**config.mk**
```make
export PLATFORM = asap7
export DESIGN_NAME = hour_counter_flat
export DESIGN_NICKNAME = d
export VERILOG_FILES = /design/src/rtl/hour_counter_if.sv /design/src/rtl/hour_counter.sv /design/src/flat_wrapper.sv
export SDC_FILE = /design/constraint.sdc
export NUM_CORES = 1
export LEC_CHECK = 0
export ABC_AREA = 0
export BUFFER_PORTS_ARGS = -buffer_cell BUFx2_ASAP7_75t_R
export CORE_MARGIN = 1.5
export CORE_UTILIZATION = 26
export CORNER = TC
export DETAILED_ROUTE_END_ITERATION = 7
export PLACE_DENSITY = 0.5
export SYNTH_ARGS = -nofsm -noshare
export SYNTH_HDL_FRONTEND = slang
export SYNTH_SLANG_ARGS = --single-unit
```
**constraint.sdc**
```tcl
# times in ps, capacitances in fF
create_clock -name clk -period 540 [get_ports clk]
set_clock_uncertainty 20 [all_clocks]
set_input_delay 27 -clock clk [delete_from_list [all_inputs] [get_ports clk]]
set_output_delay 27 -clock clk [all_outputs]
set_load 2 [all_outputs]
```
**src/rtl/hour_counter_if.sv**
```systemverilog
// ============================================================================
//  Module      : hour_counter_if
//  Description : Bus bundle for the BCD hour counter: run/set controls in,
//                BCD hour and day carry out. The 12h display view is only
//                present when HOUR_12H_DISPLAY_EN is defined.
//  Revision    : 1.0 - initial release
// ============================================================================
`default_nettype none

interface hour_counter_if;
    logic       enable;
    logic       hr_inc;
    logic       set_mode;
    logic       set_up;
    logic       set_down;
    logic [3:0] hr_low;
    logic [1:0] hr_high;
    logic       day_inc;
`ifdef HOUR_12H_DISPLAY_EN
    logic [3:0] disp_low;
    logic [1:0] disp_high;
    logic [0:0] pm;
`endif

    // Driver side: clock datapath / testbench
    modport master (
        output enable, hr_inc, set_mode, set_up, set_down,
        input  hr_low, hr_high, day_inc
`ifdef HOUR_12H_DISPLAY_EN
        , disp_low, disp_high, pm
`endif
    );

    // Counter side
    modport slave (
        input  enable, hr_inc, set_mode, set_up, set_down,
        output hr_low, hr_high, day_inc
`ifdef HOUR_12H_DISPLAY_EN
        , disp_low, disp_high, pm
`endif
    );
endinterface

`default_nettype wire

```
**src/rtl/hour_counter.sv**
```systemverilog
// ============================================================================
//  Module      : hour_counter
//  Description : BCD hour counter 00..23 with day carry on 23->00 and a
//                manual set mode (up/down buttons, hold-to-auto-repeat).
//                Optional macro HOUR_12H_DISPLAY_EN adds a registered 12h
//                view (disp_low, disp_high, pm) of the hour.
//  Revision    : 1.0 - initial release
// ============================================================================
`default_nettype none

module hour_counter #(
    parameter int RESET_HOUR    = 0,
    parameter int HOLD_CYCLES   = 500,
    parameter int REPEAT_CYCLES = 100
) (
    input  wire logic     clk,
    input  wire logic     rst,
    hour_counter_if.slave bus
);

    // Hold/repeat counter only has to reach the larger of the two limits
    localparam int c_CNT_MAX = (HOLD_CYCLES > REPEAT_CYCLES) ? HOLD_CYCLES : REPEAT_CYCLES;
    localparam int c_CW      = $clog2(c_CNT_MAX + 1);

    localparam logic [c_CW-1:0] c_HOLD     = c_CW'(HOLD_CYCLES);
    localparam logic [c_CW-1:0] c_REPEAT   = c_CW'(REPEAT_CYCLES);
    localparam logic [3:0]      c_RST_LOW  = 4'(RESET_HOUR % 10);
    localparam logic [1:0]      c_RST_HIGH = 2'(RESET_HOUR / 10);

    typedef enum logic [0:0] {
        ST_RUN = 1'b0,
        ST_SET = 1'b1
    } state_t;

    state_t          r_state;
    logic [3:0]      r_hr_low;
    logic [1:0]      r_hr_high;
    logic            r_day_inc;
    logic            r_up_prev;
    logic            r_dn_prev;
    logic            r_hold_act;
    logic            r_rpt;
    logic [c_CW-1:0] r_cnt;

    logic            w_is_23;
    logic            w_is_00;
    logic [3:0]      w_inc_low;
    logic [1:0]      w_inc_high;
    logic [3:0]      w_dec_low;
    logic [1:0]      w_dec_high;
    logic            w_up_only;
    logic            w_dn_only;
    logic            w_up_edge;
    logic            w_dn_edge;
    logic            w_in_set;
    logic [c_CW-1:0] w_cnt_inc;
    logic [c_CW-1:0] w_limit;
    logic            w_hold_hit;
    logic            w_step_up;
    logic            w_step_dn;
    logic            w_run_inc;
    logic            w_day_wrap;
    logic [3:0]      w_nxt_low;
    logic [1:0]      w_nxt_high;

    assign w_is_23 = (r_hr_high == 2'd2) && (r_hr_low == 4'd3);
    assign w_is_00 = (r_hr_high == 2'd0) && (r_hr_low == 4'd0);

    // BCD +1 and -1 of the current hour, both wrapping inside 00..23
    always_comb begin
        w_inc_low  = r_hr_low + 4'd1;
        w_inc_high = r_hr_high;
        if (w_is_23) begin
            w_inc_low  = 4'd0;
            w_inc_high = 2'd0;
        end else if (r_hr_low == 4'd9) begin
            w_inc_low  = 4'd0;
            w_inc_high = r_hr_high + 2'd1;
        end

        w_dec_low  = r_hr_low - 4'd1;
        w_dec_high = r_hr_high;
        if (w_is_00) begin
            w_dec_low  = 4'd3;
            w_dec_high = 2'd2;
        end else if (r_hr_low == 4'd0) begin
            w_dec_low  = 4'd9;
            w_dec_high = r_hr_high - 2'd1;
        end
    end

    // A press counts only when the other button is released; the edge
    // registers follow the buttons in both states so a button held across
    // a RUN<->SET switch never looks like a fresh press.
    assign w_up_only  = bus.set_up & ~bus.set_down;
    assign w_dn_only  = bus.set_down & ~bus.set_up;
    assign w_up_edge  = w_up_only & ~r_up_prev;
    assign w_dn_edge  = w_dn_only & ~r_dn_prev;
    assign w_in_set   = (r_state == ST_SET) & bus.set_mode;
    assign w_cnt_inc  = r_cnt + c_CW'(1);
    assign w_limit    = r_rpt ? c_REPEAT : c_HOLD;
    assign w_hold_hit = r_hold_act & (w_up_only | w_dn_only) & ~w_up_edge & ~w_dn_edge
                      & (w_cnt_inc == w_limit);
    assign w_step_up  = w_in_set & (w_up_edge | (w_hold_hit & w_up_only));
    assign w_step_dn  = w_in_set & (w_dn_edge | (w_hold_hit & w_dn_only));
    assign w_run_inc  = (r_state == ST_RUN) & bus.hr_inc;
    assign w_day_wrap = w_run_inc & w_is_23;

    // Next hour value: carry in RUN, button steps in SET, otherwise hold
    always_comb begin
        w_nxt_low  = r_hr_low;
        w_nxt_high = r_hr_high;
        if (w_run_inc || w_step_up) begin
            w_nxt_low  = w_inc_low;
            w_nxt_high = w_inc_high;
        end else if (w_step_dn) begin
            w_nxt_low  = w_dec_low;
            w_nxt_high = w_dec_high;
        end
    end

    // RUN/SET state machine with hour, carry and hold/repeat bookkeeping
    always_ff @(posedge clk or negedge rst) begin
        if (!rst) begin
            r_state    <= ST_RUN;
            r_hr_low   <= c_RST_LOW;
            r_hr_high  <= c_RST_HIGH;
            r_day_inc  <= 1'b0;
            r_up_prev  <= 1'b0;
            r_dn_prev  <= 1'b0;
            r_hold_act <= 1'b0;
            r_rpt      <= 1'b0;
            r_cnt      <= '0;
        end else if (bus.enable) begin
            r_up_prev <= bus.set_up;
            r_dn_prev <= bus.set_down;
            r_hr_low  <= w_nxt_low;
            r_hr_high <= w_nxt_high;
            r_day_inc <= w_day_wrap;
            case (r_state)
                ST_RUN: begin
                    if (bus.set_mode) begin
                        r_state <= ST_SET;
                    end
                    r_hold_act <= 1'b0;
                    r_rpt      <= 1'b0;
                    r_cnt      <= '0;
                end
                ST_SET: begin
                    if (!bus.set_mode) begin
                        r_state    <= ST_RUN;
                        r_hold_act <= 1'b0;
                        r_rpt      <= 1'b0;
                        r_cnt      <= '0;
                    end else if (w_up_edge || w_dn_edge) begin
                        // Fresh press: start timing the hold from this cycle
                        r_hold_act <= 1'b1;
                        r_rpt      <= 1'b0;
                        r_cnt      <= '0;
                    end else if (r_hold_act && (w_up_only || w_dn_only)) begin
                        if (w_cnt_inc == w_limit) begin
                            r_rpt <= 1'b1;
                            r_cnt <= '0;
                        end else begin
                            r_cnt <= w_cnt_inc;
                        end
                    end else begin
                        // Released, both pressed, or held without a fresh edge
                        r_hold_act <= 1'b0;
                        r_rpt      <= 1'b0;
                        r_cnt      <= '0;
                    end
                end
            endcase
        end else begin
            r_day_inc <= 1'b0;
        end
    end

    assign bus.hr_low  = r_hr_low;
    assign bus.hr_high = r_hr_high;
    assign bus.day_inc = r_day_inc;

`ifdef HOUR_12H_DISPLAY_EN
    // Maps a BCD 24h hour to {pm, tens[1:0], units[3:0]} of the 12h view
    function automatic logic [6:0] f_to_12h(input logic [1:0] h, input logic [3:0] l);
        logic [4:0] v;
        logic [4:0] v12;
        logic       hi;
        v = (5'(h) * 5'd10) + 5'(l);
        if (v == 5'd0) begin
            v12 = 5'd12;
        end else if (v > 5'd12) begin
            v12 = v - 5'd12;
        end else begin
            v12 = v;
        end
        hi = (v12 >= 5'd10);
        return {(v >= 5'd12), {1'b0, hi}, 4'(hi ? (v12 - 5'd10) : v12)};
    endfunction

    localparam logic [6:0] c_RST_DISP = f_to_12h(c_RST_HIGH, c_RST_LOW);

    logic [6:0] r_disp;

    // 12h view registered from the same next-hour value as hr_low/hr_high
    always_ff @(posedge clk or negedge rst) begin
        if (!rst) begin
            r_disp <= c_RST_DISP;
        end else if (bus.enable) begin
            r_disp <= f_to_12h(w_nxt_high, w_nxt_low);
        end
    end

    assign bus.disp_low  = r_disp[3:0];
    assign bus.disp_high = r_disp[5:4];
    assign bus.pm        = r_disp[6:6];
`endif

endmodule

`default_nettype wire

```
**src/flat_wrapper.sv**
```systemverilog
// flat-port wrapper written by rule: the top's interface ports become plain ports
module hour_counter_flat 
#(
    parameter int RESET_HOUR    = 0,
    parameter int HOLD_CYCLES   = 500,
    parameter int REPEAT_CYCLES = 100
)
  (clk, rst, bus_enable, bus_hr_inc, bus_set_mode, bus_set_up, bus_set_down, bus_hr_low, bus_hr_high, bus_day_inc);
  hour_counter_if bus_i ();
  input  wire logic clk;
  input  wire logic rst;
  input wire logic [$bits(bus_i.enable)-1:0] bus_enable;
  input wire logic [$bits(bus_i.hr_inc)-1:0] bus_hr_inc;
  input wire logic [$bits(bus_i.set_mode)-1:0] bus_set_mode;
  input wire logic [$bits(bus_i.set_up)-1:0] bus_set_up;
  input wire logic [$bits(bus_i.set_down)-1:0] bus_set_down;
  output wire logic [$bits(bus_i.hr_low)-1:0] bus_hr_low;
  output wire logic [$bits(bus_i.hr_high)-1:0] bus_hr_high;
  output wire logic [$bits(bus_i.day_inc)-1:0] bus_day_inc;
  assign bus_i.enable = bus_enable;
  assign bus_i.hr_inc = bus_hr_inc;
  assign bus_i.set_mode = bus_set_mode;
  assign bus_i.set_up = bus_set_up;
  assign bus_i.set_down = bus_set_down;
  assign bus_hr_low = bus_i.hr_low;
  assign bus_hr_high = bus_i.hr_high;
  assign bus_day_inc = bus_i.day_inc;
  hour_counter #(.RESET_HOUR(RESET_HOUR), .HOLD_CYCLES(HOLD_CYCLES), .REPEAT_CYCLES(REPEAT_CYCLES)) u_core (.clk(clk), .rst(rst), .bus(bus_i));
endmodule
```
==> summary.txt, run 1 <==
Timing
  • Endpoints failing setup: 0
  • Slew Viols, Final: 0
  • Worst slew pin tran: ~100 ps
  • Max Freq: 2210 MHz
  • RSZ-0062 raised after global routing: false
  • Hold Fails Final Rpt: 0
  • Setup TNS: 0 ps
  • Period utilization: 83.7%
  • Tmin final: 452 ps
  • Slew headroom: roughly two thirds
  • Final hold slack: roughly 4.6 ps

Finish
  • Share of layout cells above drive strength 1: 29.6%
  • Layout area overhead: 13.7%
  • Final Net Count: 241
  • ANT cells: 0
  • # fillers: 468

Synth
  • Cell variety after synth: 35
  • Post-Syn Instances: 202
  • Syn avg cell area: approximately 0.13 um2
  • Yosys top cell by area: DFFASRHQNx1
  • Async SR Flop Fraction: 100%
  • #FFs+latches synth: 21
  • Most frequent cell after synthesis: INVx1
  • Main flop type after synthesis: DFFASRHQNx1
  • Mapped Area: 25.6 um2
  • Synth cell count leaders: INVx1 (30), DFFASRHQNx1 (21), AO21x1 (13)
  • Top cells by area, synth: DFFASRHQNx1 (31%), INVx1 (5.1%), OA21x2 (4.8%)
  • Area share of the largest cell type after synthesis: 31.1%
  • Seq/Total Area, Yosys: 31.1%
  • Yosys Warn Count: 1

Drt
  • Detail Route Antenna Nets: 0
  • Final wirelength: 516 um
  • Vias: 1952
  • M3 wire length: 245 um
  • Avg WL per Cell: roughly 1.7 um
  • # DRC: 0
  • Detailed Route Iter0 Violations: 58
  • M2 Wirelength: roughly 230 um
  • Drt pass-1 iters: 4
  • Routed wl M4: 35 um
  • Via density: 6.40

Floorplan
  • Row count: 36
  • Die area: 167 um2
  • Die height: 12.9 um
  • Die width: 12.9 um
  • Core ar.: 96.1 um2
  • IO Pins: 14
  • Initial core utilization: between 20% and 30%

Global route
  • First-pass GRT wire length: about 840 um
  • Vias in the first global route: ~1.7k
  • Maximum number of pins on one net before global-route repair: 23
  • Grt ovf: 0
  • GRT Total Usage: 3.76%

Setup path
  • Crit-path max cell delay: 90 ps
  • R2R Setup Slk: 88 ps
  • Critical path required time: 566 ps
  • CP Launch Point: u_core.r_cnt[0]
  • Crit path capture: u_core.bus.hr_high[1]
  • R2r worst-path depth: 7
  • CP Launch Type: flop
  • Reg-to-reg critical path startpoint: u_core.r_cnt[0]
  • CP cell instances: OR4x1 -> OR4x1 -> AO21x1 -> OR5x1 -> AO31x2 -> OA31x2 -> OR4x1
  • Slowest cell on crit path: DFFASRHQNx1
  • Crit path top cell by count: OR4x1
  • Critical path peak fanout: 10
  • Kind of critical path: reg2reg
  • Worst r2r dst: u_core.bus.hr_high[1]
  • Critical Path AT: 477 ps
  • CP Capture Type: flop

Run status
  • Outcome: completed

CTS
  • Worst skew pair latency: 48 ps
  • CTS root buf: BUFx2
  • # Post-CTS Setup Buffers: 0
  • # hold bufs at CTS: 10
  • Cts repair resizes: 0
  • Sink Count: 21
  • CTS buffer count: 3
  • Clock slew at reported path FFs: 37 ps
  • CTS tree: done
  • H-tree depth: 1
  • Clock Tree Buf Depth: 2

Pwr
  • Pwr dens: 5520 nW/um2
  • Pwr Total: about 0.16 mW
  • Leakage: between 15 and 20 nW
  • Maximum vdd ir drop: ~0.0017 V

Hold path
  • WHS Path Cells: 4
  • Min-delay src: bus_hr_inc
  • HP Class: in2reg

Place
  • Final HPWL DP: ~370 um
  • Port Buffers: 13
  • Global placer's final weighted congestion: 0.486

Job
  • Max-Cap Viols: 0
per-stage QoR:
step	setup slack, ps	std cells	cell area [um2]	util [%]
after CTS	90.7	305	29.1	30.3
after detailed placement	95.4	291	28.1	29.2
after floorplan	121	222	26.4	-
after global routing	80.1	305	29.1	30.3
after global placement	101	291	28.1	29.2
final	88.1	305	29.1	30.3
per-layer routing:
| metal | GRT usage, % | part of all wire [%] |
|---|---|---|
| M6 | 0 | 0 |
| M5 | 0.517 | 1.4 |
| M3 | 7.24 | 47 |
| M4 | 1.05 | 6.8 |
| M7 | 0 | 0 |
| M2 | 9.44 | 44 |
worst max-delay path: cells and delay by family, from the launching register on:
family / cells / cell delay, ps
AO/OA/AOI/OAI: 3 / 105
AND/OR/NAND/NOR: 4 / 230
flip-flops: 1 / 90
worst min path at each step:
stage,slack (ps),to
floorplan,-14,u_core.bus.day_inc
global placement,28,u_core.bus.hr_low[3]
detailed placement,28,u_core.bus.hr_low[2]
CTS,2,u_core.bus.day_inc
global route,0.4,u_core.bus.day_inc
finish,5,u_core.bus.day_inc
state kept, by name, indices dropped and copies added, names as in the netlist:
register	flops
u_core.r_cnt	9
u_core.bus.hr_low	4
u_core.bus.hr_high	2
u_core.bus.day_inc	1
u_core.r_dn_prev	1
u_core.r_hold_act	1
u_core.r_rpt	1
u_core.r_state	1
u_core.r_up_prev	1
cells in the final DEF (no fill, tap or decap), drive strengths merged:
| cell type | netlist | final |
|---|---|---|
| AOI221 | 1 | 1 |
| OR3 | 9 | 9 |
| OR2 | 3 | 3 |
| OR4 | 7 | 7 |
| OA33 | 1 | 1 |
| NAND2 | 10 | 10 |
| XOR2 | 1 | 1 |
| AND5 | 3 | 3 |
| OA22 | 1 | 1 |
| NOR3 | 3 | 3 |
| INV | 30 | 30 |
| OA211 | 7 | 7 |
| AND4 | 3 | 3 |
| AO33 | 1 | 1 |
| AND2 | 7 | 7 |
| AO221 | 2 | 2 |
| AOI22 | 1 | 1 |
| BUF | 16 | 27 |
| AO21 | 13 | 13 |
| AND3 | 12 | 12 |
| AOI21 | 6 | 6 |
| OA31 | 4 | 4 |
| XNOR2 | 4 | 4 |
| OAI21 | 5 | 5 |
| OA21 | 12 | 12 |
| OR5 | 3 | 3 |
| DFFASRHQN | 21 | 21 |
| AO32 | 2 | 2 |
| NOR2 | 7 | 7 |
| OAI22 | 5 | 5 |
| AO31 | 1 | 1 |
| TIEHI | 1 | 21 |
report_power, final:
part,internal (mW),switching (mW),leakage (nW)
registers,0.0433,0.0151,3.33
clock network,0.00758,0.0147,0.273
logic,0.0420,0.0377,15.8
total,0.0928,0.0676,19.4
logic make-up (layout without fill, tap and decap cells):
group	after synthesis	count (layout)	synth area share [%]
other cells	1	21	0.171
compound gates	62	62	29.8
simple gates	67	67	25.0
buf+inv	46	57	10.8
xor+xnor	5	5	3.14
flops	21	21	31.1
final cells by class:
cell class,count,area (um2),area share (%)
inverter,30,1.31,4.51
timing repair buffer,23,1.68,5.77
clock buffer,4,0.292,1.00
multi-input combinational,134,14.8,51.0
sequential,21,7.96,27.4
tie,21,0.919,3.16
tap,72,2.10,7.22
No activity file was read; power rests on OpenSTA's default activity.
==> inputs of run 2 (changes only) <==
PLACE_DENSITY = 0.51   (was 0.5)
clock period = 410 ps   (was 540 ps; I/O delays follow)
==> run 2 against run 1 <==
  * Sequential cell count unchanged
  * Final area up 4.6%
  * Die area unchanged
  * Critical endpoint is now u_core.bus.hr_low[2]
==> summary.txt, run 2 (synthesized netlist as in run 1, its figures left out) <==
Run status
  • Outcome: completed (unchanged)

Global route
  • Grt ovf: 0 (unchanged)
  • Maximum number of pins on one net before global-route repair: 23 (unchanged)
  • GR Util M3: 7.61% (was 7.24%)
  • Vias in the first global route: 1775 (was 1749)
  • GRT Total Usage: 3.86% (was 3.76%)
  • Routing usage on M2: 9.45% (was 9.44%)
  • M4 global-route usage: 0.862% (was 1.05%)
  • First-pass GRT wire length: 858 um (was 836 um)
  • GRT Max-Usage Layer: M2 (unchanged)

Timing
  • Slack of the critical path: 14.7 ps (was 88.1 ps)
  • Worst slew pin tran: 99.5 ps (was 101 ps)
  • Tmin final: 395 ps (was 452 ps)
  • Hold Fails Final Rpt: 0 (unchanged)
  • RSZ-0062 raised after global routing: false (unchanged)
  • Slew Viols, Final: 0 (unchanged)
  • Max Freq: 2530 MHz (was 2210 MHz)
  • Setup TNS: 0 ps (unchanged)
  • Period utilization: 96.4% (was 83.7%)
  • Slew headroom: 68.9% (was 68.5%)
  • Endpoints failing setup: 0 (unchanged)

Finish
  • Layout area overhead: 18.9% (was 13.7%)
  • Area taken by multi-input logic gates: 14.8 um2 (about the same)
  • Fin area: 30.4 um2 (was 29.1 um2)
  • Largest Register: u_core.r_cnt (unchanged)
  • Largest register FFs: 9 (unchanged)
  • Final Net Count: 256 (was 241)
  • Register area: 7.96 um2 (unchanged)
  • Share of layout cells above drive strength 1: 34.3% (was 29.6%)
  • # fillers: 466 (was 468)
  • ANT cells: 0 (unchanged)
  • Most frequent cells in the layout: INVx1 (30), BUFx2 (30), DFFASRHQNx1 (21), TIEHIx1 (21), AO21x1 (13) (was INVx1 (30), BUFx2 (27), DFFASRHQNx1 (21), TIEHIx1 (21), AO21x1 (13))

Pwr
  • Switching portion of total power: 42.2% (was 42.1%)
  • Maximum vdd ir drop: 0.00259 V (was 0.00173 V)
  • Seq pwr share: 35.5% (was 36.4%)
  • Switch Pwr: 0.0903 mW (was 0.0676 mW)
  • Pwr dens: 7030 nW/um2 (was 5520 nW/um2)
  • Part of the power in the clock network: 14.2% (was 13.9%)
  • Internal Pwr Total: 0.124 mW (was 0.0928 mW)
  • Comb power frac: 50.3% (was 49.7%)
  • Leakage: 22.2 nW (was 19.4 nW)

Drt
  • Final wirelength: 526 um (was 516 um)
  • Routed wl M4: 27 um (was 35 um)
  • Via density: 6.34 (was 6.40)
  • Vias: 2029 (was 1952)
  • # DRC: 0 (unchanged)
  • Avg WL per Cell: 1.64 um (was 1.69 um)
  • Detail Route Antenna Nets: 0 (unchanged)
  • M3 wire length: 257 um (was 245 um)
  • M2 Wirelength: 231 um (was 228 um)
  • Detailed Route Iter0 Violations: 52 (was 58)
  • Drt pass-1 iters: 3 (was 4)

Setup path
  • Crit-path max cell delay: 79 ps (was 90 ps)
  • Kind of critical path: reg2reg (unchanged)
  • R2R Setup Slk: 15 ps (was 88 ps)
  • CP Capture Type: flop (unchanged)
  • Critical path required time: 426 ps (was 566 ps)
  • CP Launch Type: flop (unchanged)
  • Slowest cell on crit path: DFFASRHQNx1 (unchanged)
  • Critical path peak fanout: 9 (was 10)
  • CP top delay family: simple AND/OR/NAND/NOR gates (unchanged)
  • CP cell instances: OR4x1 -> BUFx3 -> NOR2x1 -> AOI221x1 -> OR5x2 -> NAND2x1 -> AND3x1 -> OA31x2 (was OR4x1 -> OR4x1 -> AO21x1 -> OR5x1 -> AO31x2 -> OA31x2 -> OR4x1)
  • Critical Path AT: 411 ps (was 477 ps)
  • Worst Path Buf+Inv: 1 (was 0)

CTS
  • Worst skew pair latency: 49 ps (was 48 ps)
  • Clock Tree Buf Depth: 2 (unchanged)
  • # Post-CTS Setup Buffers: 0 (unchanged)
  • Clock slew at reported path FFs: 40 ps (was 37 ps)
  • Sink Count: 21 (unchanged)
  • H-tree depth: 1 (unchanged)
  • CTS buffer count: 3 (unchanged)
  • CTS tree: done (unchanged)
  • CTS root buf: BUFx2 (unchanged)

Floorplan
  • Row count: 36 (unchanged)
  • Die width: 12.9 um (unchanged)
  • Die area: 167 um2 (unchanged)
  • Die height: 12.9 um (unchanged)
  • Core ar.: 96.1 um2 (unchanged)
  • IO Pins: 14 (unchanged)
  • Initial core utilization: 26.6% (unchanged)

Place
  • Port Buffers: 13 (unchanged)
  • Final HPWL DP: 381 um (was 369 um)
  • Global placer's final weighted congestion: 0.509 (was 0.486)
  • Worst slack at placement: 14.5 ps (was 95.4 ps)
  • Post-Place Cell Area: 29.2 um2 (was 28.1 um2)

Job
  • Max-Cap Viols: 0 (unchanged)

Hold path
  • HP Class: in2async (was in2reg)
run 2: cell types whose count changed in the layout (fill, tap and decap cells not counted), sizes merged:
cell	change
BUF	+15
run 2: repair_timing:
item / in CTS / in global routing
hold buffers: 13 / 0
endpoints found under the hold margin: 28 / 0
endpoints found under the setup margin: 0 / 3
resized for setup: 0 / 1
run 2: cell type report:
class / instances / area share (%)
Clock buffer: 4 / 0.959
Inverter: 30 / 4.31
Multi-Input combinational cell: 134 / 48.8
Sequential cell: 21 / 26.2
Tap cell: 72 / 6.90
Tie cell: 21 / 3.02
Timing Repair Buffer: 38 / 9.88
run 2: routing by layer:
metal | part of all wire (%) | vias to the layer above
M7 | 0 | -
M6 | 0 | 0
M5 | 1.7 | 0
M4 | 5.1 | 14
M3 | 49 | 83
M2 | 44 | 1144
M1 | - | 788
run 2: power groups by stage:
| stage | Sequential [mW] | Clock [mW] | Combinational [mW] |
|---|---|---|---|
| after floorplan | 0.0645 | 0 | 0.103 |
| after global placement | 0.0777 | 0 | 0.106 |
| after detailed placement | 0.0775 | 0 | 0.106 |
| after CTS | 0.0760 | 0.0318 | 0.108 |
| after global routing | 0.0775 | 0.0327 | 0.114 |
| final | 0.0759 | 0.0304 | 0.108 |
run 2: metrics by stage:
stage	hold WS, ps	util, %	total power, mW	cells
after detailed placement	20.9	30.4	0.184	303
final	3.76	31.7	0.214	320
after global placement	21.1	30.4	0.183	303
after global routing	6.75	31.7	0.224	320
after floorplan	-20.7	-	0.167	222
after CTS	4.28	31.6	0.216	320
run 2: worst paths after layout:
kind                                         to             from  depth (start not counted)
max                        u_core.bus.hr_low[2]  u_core.r_cnt[1]                          8
min                        u_core.bus.hr_low[2]              rst                          4
max reg2reg                u_core.bus.hr_low[2]  u_core.r_cnt[1]                          8
min reg2reg                     u_core.r_cnt[1]  u_core.r_cnt[1]                          1
max in group asynchronous       u_core.r_cnt[5]              rst                          4
min in group clk                u_core.r_cnt[2]       bus_enable                          3
run 2: worst register-to-register path, stage delays in order, from the launching register on:
cell and delay, ps:
DFFASRHQNx1 79, OR4x1 47, BUFx3 28, NOR2x1 17
AOI221x1 20, OR5x2 75, NAND2x1 34, AND3x1 33
OA31x2 29
==> inputs of run 3 (changes only) <==
SETUP_SLACK_MARGIN = 50.0   (was not set)
==> run 3 against run 2 <==
  * Cell count up 5.0%
  * Hold slack better by 1.2 ps
  * Critical path depth unchanged
  * Count of clock-buffer cells in the layout unchanged
  * Critical path type unchanged
  * Largest cell class unchanged
==> summary.txt, run 3 (synthesized netlist as in run 1, its figures left out) <==
Finish
  • Share of layout cells above drive strength 1: 39.4% (was 34.3%)
  • Largest Register: u_core.r_cnt (unchanged)
  • Area taken by multi-input logic gates: 15.1 um2 (was 14.8 um2)
  • Layout area overhead: 26.2% (was 18.9%)
  • Largest register FFs: 9 (unchanged)
  • ANT cells: 0 (unchanged)
  • Most frequent cells in the layout: INVx1 (30), BUFx2 (30), DFFASRHQNx1 (21), TIEHIx1 (21), BUFx3 (20) (was INVx1 (30), BUFx2 (30), DFFASRHQNx1 (21), TIEHIx1 (21), AO21x1 (13))
  • Final Net Count: 272 (was 256)
  • # fillers: 506 (was 466)
  • Non-filler instance count after layout: 336 (was 320)
  • Register area: 7.96 um2 (unchanged)

Run status
  • Outcome: completed (unchanged)

Setup path
  • Crit-path max cell delay: 68 ps (was 79 ps)
  • CP cell instances: OR4x1 -> OR4x1 -> AO21x1 -> OR5x2 -> BUFx6f -> NAND2x2 -> AND3x1 -> OA31x2 (was OR4x1 -> BUFx3 -> NOR2x1 -> AOI221x1 -> OR5x2 -> NAND2x1 -> AND3x1 -> OA31x2)
  • Crit path top cell by count: OR4x1
  • Critical Path AT: 384 ps (was 411 ps)
  • Reg-to-reg critical path startpoint: u_core.r_cnt[0] (was u_core.r_cnt[1])
  • Critical path peak fanout: 5 (was 9)
  • Slowest cell on crit path: DFFASRHQNx1 (unchanged)
  • Critical path required time: 425 ps (was 426 ps)
  • CP top delay family: simple AND/OR/NAND/NOR gates (unchanged)
  • CP Launch Point: u_core.r_cnt[0] (was u_core.r_cnt[1])
  • CP Launch Type: flop (unchanged)
  • CP Capture Type: flop (unchanged)
  • R2R Setup Slk: 41 ps (was 15 ps)
  • Kind of critical path: reg2reg (unchanged)
  • Worst Path Buf+Inv: 1 (unchanged)

CTS
  • Worst skew pair latency: 49 ps (about the same)
  • CTS buffer count: 3 (unchanged)
  • CTS root buf: BUFx2 (unchanged)
  • Sink Count: 21 (unchanged)
  • Clock slew at reported path FFs: 37 ps (was 40 ps)
  • H-tree depth: 1 (unchanged)
  • CTS tree: done (unchanged)
  • Clock Tree Buf Depth: 2 (unchanged)

Global route
  • Maximum number of pins on one net before global-route repair: 22 (was 23)
  • GRT Total Usage: 4.10% (was 3.86%)
  • Grt ovf: 0 (unchanged)
  • Vias in the first global route: 1962 (was 1775)
  • First-pass GRT wire length: 904 um (was 858 um)

Timing
  • Endpoints failing setup: 0 (unchanged)
  • Worst slew pin tran: 100 ps (was 99.5 ps)
  • Slew Viols, Final: 0 (unchanged)
  • Slew headroom: 68.7% (was 68.9%)
  • Max Freq: 2710 MHz (was 2530 MHz)
  • Setup TNS: 0 ps (unchanged)
  • Period utilization: 89.9% (was 96.4%)
  • RSZ-0062 raised after global routing: true (was false)
  • Hold Fails Final Rpt: 0 (unchanged)
  • Tmin final: 369 ps (was 395 ps)

Pwr
  • Maximum vdd ir drop: 0.00248 V (was 0.00259 V)
  • Part of the power in the clock network: 13.8% (was 14.2%)
  • Switching portion of total power: 42.2% (about the same)
  • Pwr dens: 6690 nW/um2 (was 7030 nW/um2)
  • Seq pwr share: 35.2% (was 35.5%)
  • Leakage: 26.4 nW (was 22.2 nW)
  • Internal Pwr Total: 0.125 mW (was 0.124 mW)
  • Switch Pwr: 0.0911 mW (was 0.0903 mW)
  • Comb power frac: 51.0% (was 50.3%)

Drt
  • Drt pass-1 iters: 3 (unchanged)
  • Detailed Route Iter0 Violations: 123 (was 52)
  • Avg WL per Cell: 1.67 um (was 1.64 um)
  • Routed wl M4: 36 um (was 27 um)
  • # DRC: 0 (unchanged)
  • Vias: 2119 (was 2029)
  • Final wirelength: 560 um (was 526 um)
  • M2 Wirelength: 249 um (was 231 um)
  • Detail Route Antenna Nets: 0 (unchanged)
  • M3 wire length: 264 um (was 257 um)
  • Via density: 6.31 (was 6.34)

Floorplan
  • Die width: 12.9 um (unchanged)
  • Core ar.: 96.1 um2 (unchanged)
  • Initial core utilization: 26.6% (unchanged)
  • Die height: 12.9 um (unchanged)
  • Row count: 36 (unchanged)
  • IO Pins: 14 (unchanged)
  • Die area: 167 um2 (unchanged)

Place
  • Final HPWL DP: 387 um (was 381 um)
  • DP Cell Count: 304 (was 303)
  • Port Buffers: 13 (unchanged)
  • Global placer's final weighted congestion: 0.494 (was 0.509)

Hold path
  • HP Class: in2async (unchanged)

Job
  • Max-Cap Viols: 0 (unchanged)
[run 3: power groups by stage]
stage	Combinational (mW)	Sequential [mW]	Clock [mW]
final	0.110	0.0761	0.0298
after floorplan	0.103	0.0645	0
after global routing	0.116	0.0778	0.0334
after CTS	0.110	0.0762	0.0311
after detailed placement	0.106	0.0779	0
after global placement	0.106	0.0781	0
[run 3: final timing paths]
check / end / depth (start not counted)
max in group asynchronous: u_core.bus.hr_low[2] / 4
worst min-delay path: u_core.r_cnt[3] / 4
worst max register to register: u_core.bus.hr_low[1] / 8
worst min register to register: u_core.r_cnt[5] / 2
min in group clk: u_core.r_up_prev / 4
worst max-delay path: u_core.bus.hr_low[1] / 8
[run 3: layout make-up]
class                           instances  share of cell area (%)
Tie cell                               21                    2.85
Sequential cell                        21                    24.7
Clock buffer                            4                   0.903
Multi-Input combinational cell        135                    46.7
Tap cell                               72                    6.50
Timing Repair Buffer                   53                    14.4
Inverter                               30                    4.07
[run 3: timing repair]
item	in CTS	in global routing
cloned	0	1
hold buffers	13	0
hold endpoints to repair	29	0
setup buffers	9	5
pin swaps	6	10
resized for setup	7	4
setup endpoints to repair	11	11
[run 3: worst reg2reg max path: cells and delay by family (launching register included)]
kind / cells / stage delay (ps)
simple gates: 5 / 190
flops: 1 / 68
compound gates: 2 / 53
buf+inv: 1 / 25
[run 3: stage by stage]
stage	instance area, um2	utilization, %	setup slack, ps	hold WS [ps]	power (mW)
finish	32.3	33.6	41.4	4.91	0.216
detailed placement	29.2	30.4	25.3	20.7	0.184
global route	32.3	33.6	33.4	5.18	0.227
global placement	29.2	30.4	25.3	20.5	0.184
CTS	31.5	32.8	33.7	5.82	0.217
floorplan	26.5	-	4.79	-20.7	0.167
[run 3: metal layers]
layer  GRT usage, %  part of all wire (%)
M7                0                     0
M4            0.958                   6.4
M6                0                     0
M5            0.886                   1.6
M3             7.88                    47
M2             10.2                    44
